File: config.mk
export PLATFORM = ihp-sg13g2
export DESIGN_NAME = uart_tx
export DESIGN_NICKNAME = d
export VERILOG_FILES = /design/src/rtl/uart_pkg.sv /design/src/rtl/uart_baud_gen.sv /design/src/rtl/uart_tx.sv
export SDC_FILE = /design/constraint.sdc
export NUM_CORES = 1
export LEC_CHECK = 0
export BUFFER_PORTS_ARGS = -buffer_cell sg13g2_buf_2
export CAP_MARGIN = 10
export CORE_MARGIN = 20
export CORE_UTILIZATION = 59
export DETAILED_ROUTE_END_ITERATION = 12
export PLACE_DENSITY = 0.87
export SKIP_LAST_GASP = 1
export SYNTH_ARGS = -nofsm -noshare
export SYNTH_HDL_FRONTEND = slang
export SYNTH_SLANG_ARGS = --single-unit
File: constraint.sdc
create_clock -name clk -period 1.27 [get_ports clk]
set_clock_uncertainty 0.05 [all_clocks]
set_input_delay 0.127 -clock clk [delete_from_list [all_inputs] [get_ports clk]]
set_output_delay 0.127 -clock clk [all_outputs]
set_load 0.05 [all_outputs]
File: src/rtl/uart_pkg.sv
// rtl/uart_pkg.sv - shared UART state encoding and baud defaults for the TX and RX ends
package uart_pkg;

    typedef enum logic [2:0] {
        S_IDLE   = 3'd0,
        S_START  = 3'd1,
        S_DATA   = 3'd2,
        S_PARITY = 3'd3,
        S_STOP   = 3'd4
    } state_e;

    localparam int DEFAULT_CLK_FREQ     = 100_000_000;
    localparam int DEFAULT_BAUD         = 115_200;
    localparam int DEFAULT_CLKS_PER_BIT = DEFAULT_CLK_FREQ / DEFAULT_BAUD;

    // Keeps counters at least one bit wide when a divider of 1 is requested.
    function automatic int cnt_width(input int n);
        return (n > 1) ? $clog2(n) : 1;
    endfunction

endpackage

File: src/rtl/uart_baud_gen.sv
// rtl/uart_baud_gen.sv - per-bit cycle counter emitting bit_tick on the last cycle of each bit
module uart_baud_gen
    import uart_pkg::*;
#(
    parameter int CLKS_PER_BIT = DEFAULT_CLKS_PER_BIT
)(
    input  logic clk,
    input  logic rst,
    input  logic clear_i,
    input  logic en_i,
    output logic bit_tick_o
);

    localparam int            CW   = cnt_width(CLKS_PER_BIT);
    localparam logic [CW-1:0] TERM = CW'(CLKS_PER_BIT - 1);

    logic [CW-1:0] cnt_q, cnt_d;

    always_comb begin
        cnt_d = cnt_q;
        if (clear_i) begin
            cnt_d = '0;
        end else if (en_i) begin
            cnt_d = (cnt_q == TERM) ? '0 : cnt_q + 1'b1;
        end
    end

    always_ff @(posedge clk or posedge rst) begin
        if (rst) begin
            cnt_q <= '0;
        end else begin
            cnt_q <= cnt_d;
        end
    end

    assign bit_tick_o = en_i && (cnt_q == TERM);

endmodule

File: src/rtl/uart_tx.sv
// rtl/uart_tx.sv - 8N1/8N2 UART transmitter with valid/ready input; UART_TX_PARITY_EN adds a parity bit
module uart_tx
    import uart_pkg::*;
#(
    parameter int CLK_FREQ     = DEFAULT_CLK_FREQ,
    parameter int BAUD         = DEFAULT_BAUD,
    parameter int CLKS_PER_BIT = CLK_FREQ / BAUD,
    parameter int DATA_BITS    = 8,
    parameter int STOP_BITS    = 1
`ifdef UART_TX_PARITY_EN
    ,
    parameter bit PARITY_ODD   = 1'b0
`endif
)(
    input  logic                 clk,
    input  logic                 rst,
    input  logic [DATA_BITS-1:0] data,
    input  logic                 valid,
    output logic                 ready,
    output logic                 tx,
    output logic                 busy,
    output logic                 done
);

    localparam int            BW        = $clog2(DATA_BITS + 1);
    localparam logic [BW-1:0] LAST_DATA = BW'(DATA_BITS - 1);
    localparam logic [BW-1:0] LAST_STOP = BW'(STOP_BITS - 1);

    state_e               state_q, state_d;
    logic [DATA_BITS-1:0] shreg_q, shreg_d;
    logic [BW-1:0]        idx_q, idx_d;
    logic                 tx_q, tx_d;
    logic                 ready_q, ready_d;
    logic                 busy_q, busy_d;
    logic                 done_q, done_d;
`ifdef UART_TX_PARITY_EN
    logic                 par_q, par_d;
`endif

    logic accept;
    logic bit_tick;

    assign accept = valid && ready_q;

    uart_baud_gen #(
        .CLKS_PER_BIT (CLKS_PER_BIT)
    ) u_baud (
        .clk        (clk),
        .rst        (rst),
        .clear_i    (accept),
        .en_i       (state_q != S_IDLE),
        .bit_tick_o (bit_tick)
    );

    always_comb begin
        state_d = state_q;
        shreg_d = shreg_q;
        idx_d   = idx_q;
        tx_d    = tx_q;
        ready_d = ready_q;
        busy_d  = busy_q;
        done_d  = 1'b0;
`ifdef UART_TX_PARITY_EN
        par_d   = par_q;
`endif
        case (state_q)
            S_IDLE: begin
                if (accept) begin
                    state_d = S_START;
                    shreg_d = data;
                    idx_d   = '0;
                    tx_d    = 1'b0;
                    ready_d = 1'b0;
                    busy_d  = 1'b1;
`ifdef UART_TX_PARITY_EN
                    par_d   = (^data) ^ PARITY_ODD;
`endif
                end
            end
            S_START: begin
                if (bit_tick) begin
                    state_d = S_DATA;
                    tx_d    = shreg_q[0];
                end
            end
            S_DATA: begin
                if (bit_tick) begin
                    if (idx_q == LAST_DATA) begin
                        idx_d   = '0;
`ifdef UART_TX_PARITY_EN
                        state_d = S_PARITY;
                        tx_d    = par_q;
`else
                        state_d = S_STOP;
                        tx_d    = 1'b1;
`endif
                    end else begin
                        // Bit 1 of the current register becomes bit 0 after the shift.
                        idx_d   = idx_q + 1'b1;
                        shreg_d = shreg_q >> 1;
                        tx_d    = shreg_q[1];
                    end
                end
            end
`ifdef UART_TX_PARITY_EN
            S_PARITY: begin
                if (bit_tick) begin
                    state_d = S_STOP;
                    tx_d    = 1'b1;
                end
            end
`endif
            S_STOP: begin
                if (bit_tick) begin
                    if (idx_q == LAST_STOP) begin
                        state_d = S_IDLE;
                        idx_d   = '0;
                        ready_d = 1'b1;
                        busy_d  = 1'b0;
                        done_d  = 1'b1;
                    end else begin
                        idx_d   = idx_q + 1'b1;
                    end
                end
            end
            default: begin
                state_d = S_IDLE;
                idx_d   = '0;
                tx_d    = 1'b1;
                ready_d = 1'b1;
                busy_d  = 1'b0;
            end
        endcase
    end

    always_ff @(posedge clk or posedge rst) begin
        if (rst) begin
            state_q <= S_IDLE;
            shreg_q <= '0;
            idx_q   <= '0;
            tx_q    <= 1'b1;
            ready_q <= 1'b1;
            busy_q  <= 1'b0;
            done_q  <= 1'b0;
`ifdef UART_TX_PARITY_EN
            par_q   <= 1'b0;
`endif
        end else begin
            state_q <= state_d;
            shreg_q <= shreg_d;
            idx_q   <= idx_d;
            tx_q    <= tx_d;
            ready_q <= ready_d;
            busy_q  <= busy_d;
            done_q  <= done_d;
`ifdef UART_TX_PARITY_EN
            par_q   <= par_d;
`endif
        end
    end

    assign tx    = tx_q;
    assign ready = ready_q;
    assign busy  = busy_q;
    assign done  = done_q;

endmodule

# After elaboration in Yosys (flattened, before gate mapping)
# Cells that the tools add are included.
[totals]
word_cells = 73
output_inout_bits = 4
input_bits = 11
register_bits = 29
[op_classes]
muxes = 35
eq_ne = 12
reduce_logical = 13
addsub = 2
n_bitwise = 3
[ops]
columns = ["operator", "n"]
rows = [
  ["two-way mux 10 bit", 3],
  ["two-way mux 8 bit", 3],
  ["two-way mux 4 bit", 5],
  ["two-way mux 3 bit", 6],
  ["one-hot mux 4 bit (4 select lines)", 1],
  ["one-hot mux 8 bit (2 select lines)", 1],
  ["AND reduction 4 bit", 4],
  ["inequality test 2 bit, second input constant", 7],
  ["two-way mux 1 bit", 12],
  ["one-hot mux 3 bit (4 select lines)", 1],
  ["adder 10 x 1 -> 10 bit, second input constant", 1],
  ["== test 10 bit, second input constant", 1],
  ["one-hot mux 1 bit (3 select lines)", 2],
  ["AND reduction 6 bit", 1],
  ["adder 4 x 1 -> 4 bit, second input constant", 1],
  ["== test 4 x 3 -> 1 bit, second input constant", 1],
  ["zero test 4 bit", 1],
  ["one-hot mux 1 bit (4 select lines)", 1],
  ["nonzero test 2 bit", 2],
  ["== test 3 x 1 -> 1 bit, second input constant", 1],
  ["== test 3 x 2 -> 1 bit, second input constant", 1],
  ["== test 3 bit, second input constant", 1],
  ["zero test 3 bit", 1],
  ["inverter 1 bit", 3],
  ["other kinds (3)", 4],
]

# Depth between registers and ports, before layout
# Gate-level depths: netlist of the first run.
[logic_depth]
word_depth = 4
mapped_depth = 7
mapped_depth_nobuf = 5

# Hierarchy
# From an unflattened synthesis of the first run, not the netlist that was laid out.
[hier_totals]
hier_cells = 181
hier_area_um2 = 2995.5
[by_module_without_submodules]
columns = ["mod", "seq_area_each_um2", "area_per_inst_um2", "cells_each", "instances"]
rows = [
  ["uart_tx", 930.8, 2028.4, 122, 1],
  ["uart_baud_gen", 489.9, 967.1, 59, 1],
]

# Worst setup path after synthesis of the first run
# Ideal clock, no wire load.
[synth_path]
path_kind = "flip-flop to flip-flop"
startpoint = "register u_baud.cnt_q[2]"
endpoint = "register shreg_q[7]"
period_less_slack_ns = 1.083
required_ns = 1.101
path_slack_ns = 0.187
path_stages_with_launch = 7
setup_time_ns = 0.119
arrival_ns = 0.914
path_cell_list = "dfrbpq_1 > nor4_2 > and4_1 > buf_8 > o21ai_1 > buf_4 > a21o_1"
[synth_via]
elab_chain_cells = 4
[synth_rtl]
columns = ["item", "line_no", "text"]
rows = [
  ["from (decl)", "uart_baud_gen.sv:17", "logic [CW-1:0] cnt_q, cnt_d;"],
  ["from (signal assigned)", "uart_baud_gen.sv:32", "cnt_q <= cnt_d;"],
  ["== test 10 bit", "uart_baud_gen.sv:36", "assign bit_tick_o = en_i && (cnt_q == TERM);"],
  ["logical AND 1 bit", "uart_baud_gen.sv:36", ""],
  ["inequality test 2 bit (no line)", "n/a", ""],
  ["AND reduction 4 bit (no line)", "n/a", ""],
  ["to (signal assigned)", "uart_tx.sv:150", "shreg_q <= shreg_d;"],
  ["to (decl)", "uart_tx.sv:30", "logic [DATA_BITS-1:0] shreg_q, shreg_d;"],
]
# No other way between the ends.
# A chain may end at the register's enable or synchronous reset.

# Worst setup path in the final report of the first run
[layout_path]
startpoint = "register u_baud.cnt_q[5]"
endpoint = "register shreg_q[5]"
# Same word-level chain as after synthesis.

==> flow_summary.json, run 1 <==
{
  "status": "finished clean",
  "multi_input_area_mm2": 0.001343,
  "grt_pass1_vias": 1355,
  "wl_metal3_um": 2052,
  "nWellTaps": 0,
  "synthFlopType": "dfrbpq_1",
  "path_max_fanout": 8,
  "synth_area_leader_cell": "dfrbpq_1",
  "clockBufferDepth": 2,
  "io_buffers": 14,
  "worstMarginPinSlew_ns": 0.3623,
  "grt_pass1_wl_um": 8272,
  "nets": 232,
  "drive_above_1_share": 0.1892,
  "rsz0062_at_grt": "yes",
  "synth_xor_area_frac": 0.02444,
  "report.final.slew_viol_count": 0,
  "grt_max_degree": 9,
  "htree_num_levels": 3,
  "wire_per_inst_um": 22.69,
  "grt-ovfl-total": 0,
  "yosys.area_share.simple": 0.2651,
  "die_x_um": 111.0,
  "num_vias": 1448,
  "cts_num_sinks": 29,
  "critPathRequiredTime_ns": 1.30,
  "synth_compound_area_frac": 0.1557,
  "yosysWarningCount": 1,
  "place_inst": 209,
  "synthCells": 184,
  "die_area_mm2": 0.01231,
  "place_ws_ns": -0.001648,
  "start_kind": "flop",
  "antenna_found_initial": 0,
  "fillCellCount": 232,
  "hpwl_um": 3933,
  "clk_pin_slew_ns": 0.04,
  "leakagePower_nw": 113.2,
  "endpoint_kind": "flop",
  "synth_comb_area_leader": "simple AND/OR/NAND/NOR gates",
  "synth_top_area_frac": 0.4784,
  "antennaDiodeCount": 0,
  "wirelength_metal2_um": 2695,
  "ant_nets": 0,
  "fmax_ghz": 0.8333,
  "fp.coreArea_mm2": 0.004801,
  "areaGrowthSynthToFinish_pct": 10.20,
  "synth_area_mm2": 0.002970,
  "drt_iter0_drc": 110,
  "critPathMaxStageDelay_ns": 0.24,
  "hold_path.class": "in -> reg",
  "crit_arrival_ns": 1.23,
  "initial_core_util": 0.6187,
  "power_density_mw_per_mm2": 708.4,
  "cts_buffers": 9,
  "synth_fp_nets": 195,
  "instances_no_fill": 222,
  "dr.pass1.iters": 4,
  "hold_viol": 0,
  "max_slew_margin": 0.8555,
  "ys_ff_latch": 29,
  "die_y_um": 111.0,
  "cap_violations": 0,
  "io_pins": 15,
  "yosysSeqAreaShare": 0.4784,
  "synth.avg_cell_area_um2": 16.14,
  "yosysUniqueCellTypes": 36,
  "postLayoutSetupSlackWorst_ns": 0.06992,
  "regArea_mm2": 0.001422,
  "finalSetupViolations": 0,
  "via_per_inst": 6.523,
  "crit_path_cell_trace": "and4_1 > and4_2 > o21ai_1 > a22oi_1",
  "wl_metal4_um": 289,
  "rows": 18,
  "drv_fanout": 0,
  "synthTopCellsByArea": "dfrbpq_1 (48%), o21ai_1 (6.7%), a21oi_1 (3.7%)",
  "cts_tree": "done",
  "cts.root.buffer_cell": "buf_4",
  "synthMuxAreaShare": 0.006109,
  "ir_drop_mv": 8.253,
  "grtUsageTotal": 0.06086,
  "path_class": "reg -> reg",
  "routabilityCongestion": 0.4707,
  "fin_crit_sh": 0.9449,
  "cp_slowest_cell": "and4_2",
  "period_minus_slack_ns": 1.200,
  "drc_errors": 0,
  "routed_wirelength_um": 5037,
  "clock_latency_ns": 0.21
}
-- critical path, delay by kind of cell, from the launching register on --
| family | cells | cell delay (ns) |
|---|---|---|
| DFF | 1 | 0.23 |
| and+or+nand+nor | 2 | 0.43 |
| AOI/OAI and AO/OA | 2 | 0.36 |
-- through the flow --
stage / utilization / instance area, µm² / total power, mW / hold WS, ns / setup TNS, ns
final: 0.6818 / 3273 / 2.319 / 0.09458 / 0
after global routing: 0.6818 / 3273 / 2.417 / 0.07005 / -0.005866
after CTS: 0.6788 / 3259 / 2.330 / 0.08065 / 0
after detailed placement: 0.6481 / 3112 / 1.853 / 0.2390 / -0.001648
after global placement: 0.6481 / 3112 / 1.833 / 0.2368 / 0
after floorplan: - / 2970 / 1.732 / 0.2200 / 0
-- synthesized netlist by cell type, types with 5 or more instances --
library cell	count
nor3_1	6
nor2_1	14
dfrbpq_1	29
nand2b_1	11
nand4_1	5
o21ai_1	22
nand3_1	8
a22oi_1	8
a21oi_1	12
nand2_1	7
inv_1	14
-- state kept, by name (all words and copies together), names as in the netlist --
register,cells
ready,1
state_q,3
busy,1
done,1
tx,1
shreg_q,8
u_baud.cnt_q,10
idx_q,4
-- final timing paths --
check                                            start                          end  slack [ns]  cells past startpoint
min in group asynchronous                          rst  u_baud.cnt_q[2]$_DFFE_PP0P_        0.18                      2
max                        u_baud.cnt_q[5]$_DFFE_PP0P_       shreg_q[5]$_DFFE_PP0P_        0.07                      4
min reg2reg                             tx$_DFFE_PP1P_               tx$_DFFE_PP1P_        0.25                      2
max reg2reg                u_baud.cnt_q[5]$_DFFE_PP0P_       shreg_q[5]$_DFFE_PP0P_        0.07                      4
max in group asynchronous                          rst       state_q[0]$_DFFE_PP0P_        0.69                      3
min                                            data[7]       shreg_q[7]$_DFFE_PP0P_        0.09                      3
-- per-layer routing --
layer   vias to the layer above  part of all wire  track usage
Metal1                      741                 -            -
Metal2                      653              0.54       0.1640
Metal3                       54              0.41      0.08886
Metal4                        0             0.057    0.0007905
Metal5                        -                 0            0
-- cells by family (layout without fill, tap and decap cells) --
group	Yosys count	after routing
and+or+nand+nor	80	80
xor gates and xnor gates	5	5
DFF	29	29
AOI/OAI and AO/OA	47	47
buffers and inverters	22	60
muxes	1	1
-- repair_timing --
item / CTS / global route
hold buffers: 0 / 0
endpoints found under the setup margin: 0 / 12
endpoints found under the hold margin: 0 / 0
setup buffers: 0 / 1
gates resized for setup: 0 / 4
-- final cells by class --
class,count,area share
clock buffers,9,0.03991
repair buffers,34,0.08703
multi-input cells,133,0.4102
inverters,14,0.02328
clock inverters,3,0.004989
flip-flops and latches,29,0.4346
-- where the power goes --
group	total, mW	switching [mW]	internal, mW
Clock	0.475	0.210	0.265
Combinational	0.359	0.210	0.149
Sequential	1.48	0.0555	1.43
Total	2.32	0.476	1.84
-- placed cells by master, fill, tap and decap left out, types with 10 or more instances in the layout --
cell      instances
o21ai_1          22
a21oi_1          12
buf_1            16
inv_1            17
nor2_1           14
dfrbpq_1         28
nand2b_1         11
buf_2            17
buf_4            10
(Power assumes the default switching activity.)
==> inputs of run 2 (changes only) <==
--- a/config.mk
+++ b/config.mk
@@ -14,4 +14,5 @@
 export SKIP_LAST_GASP = 1
 export SYNTH_ARGS = -nofsm -noshare
 export SYNTH_HDL_FRONTEND = slang
+export SYNTH_HIERARCHICAL = 1
 export SYNTH_SLANG_ARGS = --single-unit
==> run 2 against run 1 <==
Compared with the run above:
- the flow now finishes with violations (negative setup slack)
- fmax decreased by 8.8%
- hold slack got worse by 0.0093 ns
- combinational power decreased by 86%
- wire length increased by 16%
- register-to-register slack got worse by 0.12 ns
- highest routed layer unchanged
==> flow_summary.json, run 2 <==
{
  "nets": 246,
  "clockBufferDepth": 2,
  "critPathMaxStageDelay_ns": 0.20,
  "wl_metal3_um": 2101,
  "fin_util": 0.7327,
  "htree_num_levels": 3,
  "cts_buffers": 9,
  "synthTopCellsByArea": "dfrbpq_1 (47%), mux2_1 (10%), nor2_1 (4.1%)",
  "drt_iter0_drc": 146,
  "regMostFlops": "u_baud/cnt_q",
  "clk_pin_slew_ns": 0.04,
  "die_x_um": 111.3,
  "p_switching_mw": 0.2671,
  "grt_max_degree": 9,
  "synth_fp_nets": 192,
  "failed_checks": "negative setup slack",
  "postLayoutSetupSlackWorst_ns": -0.04540,
  "antennaDiodeCount": 0,
  "comb_power_share": 0.029,
  "initial_core_util": 0.6197,
  "synth_top_area_frac": 0.4743,
  "antenna_found_initial": 0,
  "wl_metal4_um": 673,
  "status": "finished, violations left",
  "yosysSeqAreaShare": 0.4743,
  "endpoint_kind": "flop",
  "io_pins": 15,
  "grt_pass1_wl_um": 9144,
  "wire_per_inst_um": 24.34,
  "biggestRegsByFlops": "u_baud/cnt_q: 10 flops, shreg_q: 8 flops, idx_q: 4 flops",
  "fin_crit_sh": 1.036,
  "report.final.slew_viol_count": 0,
  "path_max_fanout": 8,
  "crit_path_cell_trace": "nor2b_2 > nand4_1 > nor2_2 > and2_1 > o21ai_1 > a21oi_2 > buf_8 > mux2_1",
  "path_buf_inv": 1,
  "most-common-layout-cells": "buf_1 (35), dfrbpq_1 (26), mux2_1 (17)",
  "place_inst": 219,
  "period_minus_slack_ns": 1.315,
  "routabilityCongestion": 0.5062,
  "worstHoldPathCells": 4,
  "grt_pass1_vias": 1453,
  "grt-ovfl-total": 0,
  "areaGrowthSynthToFinish_pct": 18.23,
  "ir_drop_mv": 3.824,
  "p_int_mw": 1.544,
  "instances_no_fill": 240,
  "critPathRequiredTime_ns": 1.32,
  "synthCells": 181,
  "synth_area_mm2": 0.002996,
  "nWellTaps": 0,
  "yosysMostFrequentCell": "dfrbpq_1",
  "yosysWarningCount": 4,
  "worstMarginPinSlew_ns": 0.2559,
  "rows": 18,
  "routed_wirelength_um": 5841,
  "r2r-start": "u_baud/cnt_q[8]$_DFFE_PP0P_",
  "hold_path.class": "in -> reg",
  "hold_path_startpoint": "data[7]",
  "die_y_um": 111.3,
  "cp_slowest_cell": "dfrbpq_2",
  "drive_above_1_share": 0.1583,
  "synth_xor_area_frac": 0.04846,
  "clock_latency_ns": 0.22,
  "p_sw_frac": 0.1475,
  "synth_area_leader_cell": "dfrbpq_1",
  "cts_tree": "done",
  "sequentialPowerShare": 0.677,
  "wirelength_metal2_um": 3066,
  "max_slew_margin": 0.8979,
  "cap_violations": 0,
  "dr.pass1.iters": 4,
  "synthMuxAreaShare": 0.1030,
  "hold_path_end": "shreg_q[7]$_DFFE_PP0P_",
  "rsz0062_at_grt": "yes",
  "fp.coreArea_mm2": 0.004834,
  "reg2reg_slack_ns": -0.05,
  "ctsHoldBuffers": 0,
  "yosysUniqueCellTypes": 32,
  "num_vias": 1565,
  "leakagePower_nw": 101.6,
  "setup_tns_ns": -0.2553,
  "grtUsageTotal": 0.06790,
  "start_kind": "flop",
  "synth_common_cells": "dfrbpq_1 (29), mux2_1 (17), nor2_1 (17)",
  "timing.reg2reg.worst_path_depth": 8,
  "ys_ff_latch": 29,
  "largest_register_ffs": 10,
  "p_clk_frac": 0.295,
  "fillCellCount": 213,
  "drv_fanout": 0,
  "power_density_mw_per_mm2": 511.4,
  "crit_arrival_ns": 1.36,
  "final_common_cell": "buf_1",
  "synth.avg_cell_area_um2": 16.55,
  "via_per_inst": 6.521,
  "synthFlopType": "dfrbpq_1",
  "synth_comb_area_leader": "simple AND/OR/NAND/NOR gates",
  "cts_num_sinks": 29,
  "hold_viol": 0,
  "path_class": "reg -> reg",
  "place_ws_ns": -0.02386,
  "path_delay_family": "simple AND/OR/NAND/NOR gates",
  "finalSetupViolations": 7,
  "fmax_ghz": 0.7602,
  "yosys.area_share.simple": 0.2556,
  "rr_endpoint": "shreg_q[5]$_DFFE_PP0P_",
  "cts.root.buffer_cell": "buf_4",
  "ant_nets": 0,
  "io_buffers": 14,
  "drc_errors": 0,
  "hpwl_um": 4283,
  "synth_compound_area_frac": 0.07569,
  "die_area_mm2": 0.01238
}
[run 2: changes by cell type after synthesis, sizes merged, moves of 3 or more]
cell / before / now
mux2: 1 / 17
o21ai: 22 / 11
a21oi: 14 / 8
a22oi: 8 / 2
and2: 2 / 8
xor2: 1 / 6
buf: 8 / 5
nand2: 9 / 12
nand3: 8 / 11
nor3: 7 / 4
or3: 3 / 0
[run 2: worst max-delay path by stage]
stage | start | end | slack (ns) | cells after the start
after global routing | u_baud/cnt_q[5]$_DFFE_PP0P_ | shreg_q[5]$_DFFE_PP0P_ | -0.11 | 8
after global placement | u_baud/cnt_q[9]$_DFFE_PP0P_ | ready$_DFFE_PP1P_ | 0.08 | 8
final | u_baud/cnt_q[8]$_DFFE_PP0P_ | shreg_q[5]$_DFFE_PP0P_ | -0.05 | 8
after detailed placement | u_baud/cnt_q[9]$_DFFE_PP0P_ | idx_q[1]$_DFFE_PP0P_ | -0.02 | 8
after CTS | u_baud/cnt_q[9]$_DFFE_PP0P_ | shreg_q[5]$_DFFE_PP0P_ | 0.007 | 8
after floorplan | state_q[1]$_DFFE_PP0P_ | shreg_q[0]$_DFFE_PP0P_ | -0.03 | 8
[run 2: through the flow]
stage | total power [mW] | instance area [µm²] | hold WS [ns]
detailed placement | 1.287 | 3302 | 0.2491
finish | 1.811 | 3542 | 0.08531
global placement | 1.284 | 3302 | 0.2446
CTS | 1.816 | 3487 | 0.08282
floorplan | 1.263 | 3021 | 0.2262
global route | 1.866 | 3542 | 0.08745
[run 2: cells by family (layout without fill, tap and decap cells)]
logic type / after synthesis / count (layout)
and+or+nand+nor: 84 / 84
DFF: 29 / 29
AOI/OAI and AO/OA: 23 / 23
buffers and inverters: 18 / 77
muxes: 17 / 17
xor gates and xnor gates: 10 / 10
[run 2: power by group through the flow]
stage	Sequential (mW)	Combinational (mW)	Clock [mW]
floorplan	1.24	0.0258	0
global placement	1.24	0.0478	0
detailed placement	1.24	0.0507	0
CTS	1.22	0.0515	0.541
global route	1.23	0.0564	0.584
finish	1.23	0.0517	0.534
[run 2: routing by layer]
metal | GRT usage | vias up | part of all wire
Metal3 | 0.08294 | 112 | 0.36
Metal5 | 0 | - | 0
Metal4 | 0.006289 | 0 | 0.12
Metal1 | - | 761 | -
Metal2 | 0.1993 | 692 | 0.52
[run 2: final cells by class]
class	count	area (µm²)	share of cell area
clock inverters	3	16.33	0.004611
flip-flops and latches	29	1426	0.4027
clock buffers	13	159.7	0.04508
inverters	13	78.02	0.02203
multi-input cells	134	1453	0.4103
repair buffers	48	408.2	0.1153
[run 2: what timing repair did]
item                       in CTS  in global routing
pin swaps                       0                  8
setup buffers                   0                  5
resized for setup               2                  5
setup endpoints to repair       3                 17
[run 2: worst min-delay path: stages]
cell and delay (ns):
buf_2 0.06, nand2_1 0.03, or2_1 0.06, o21ai_1 0.04
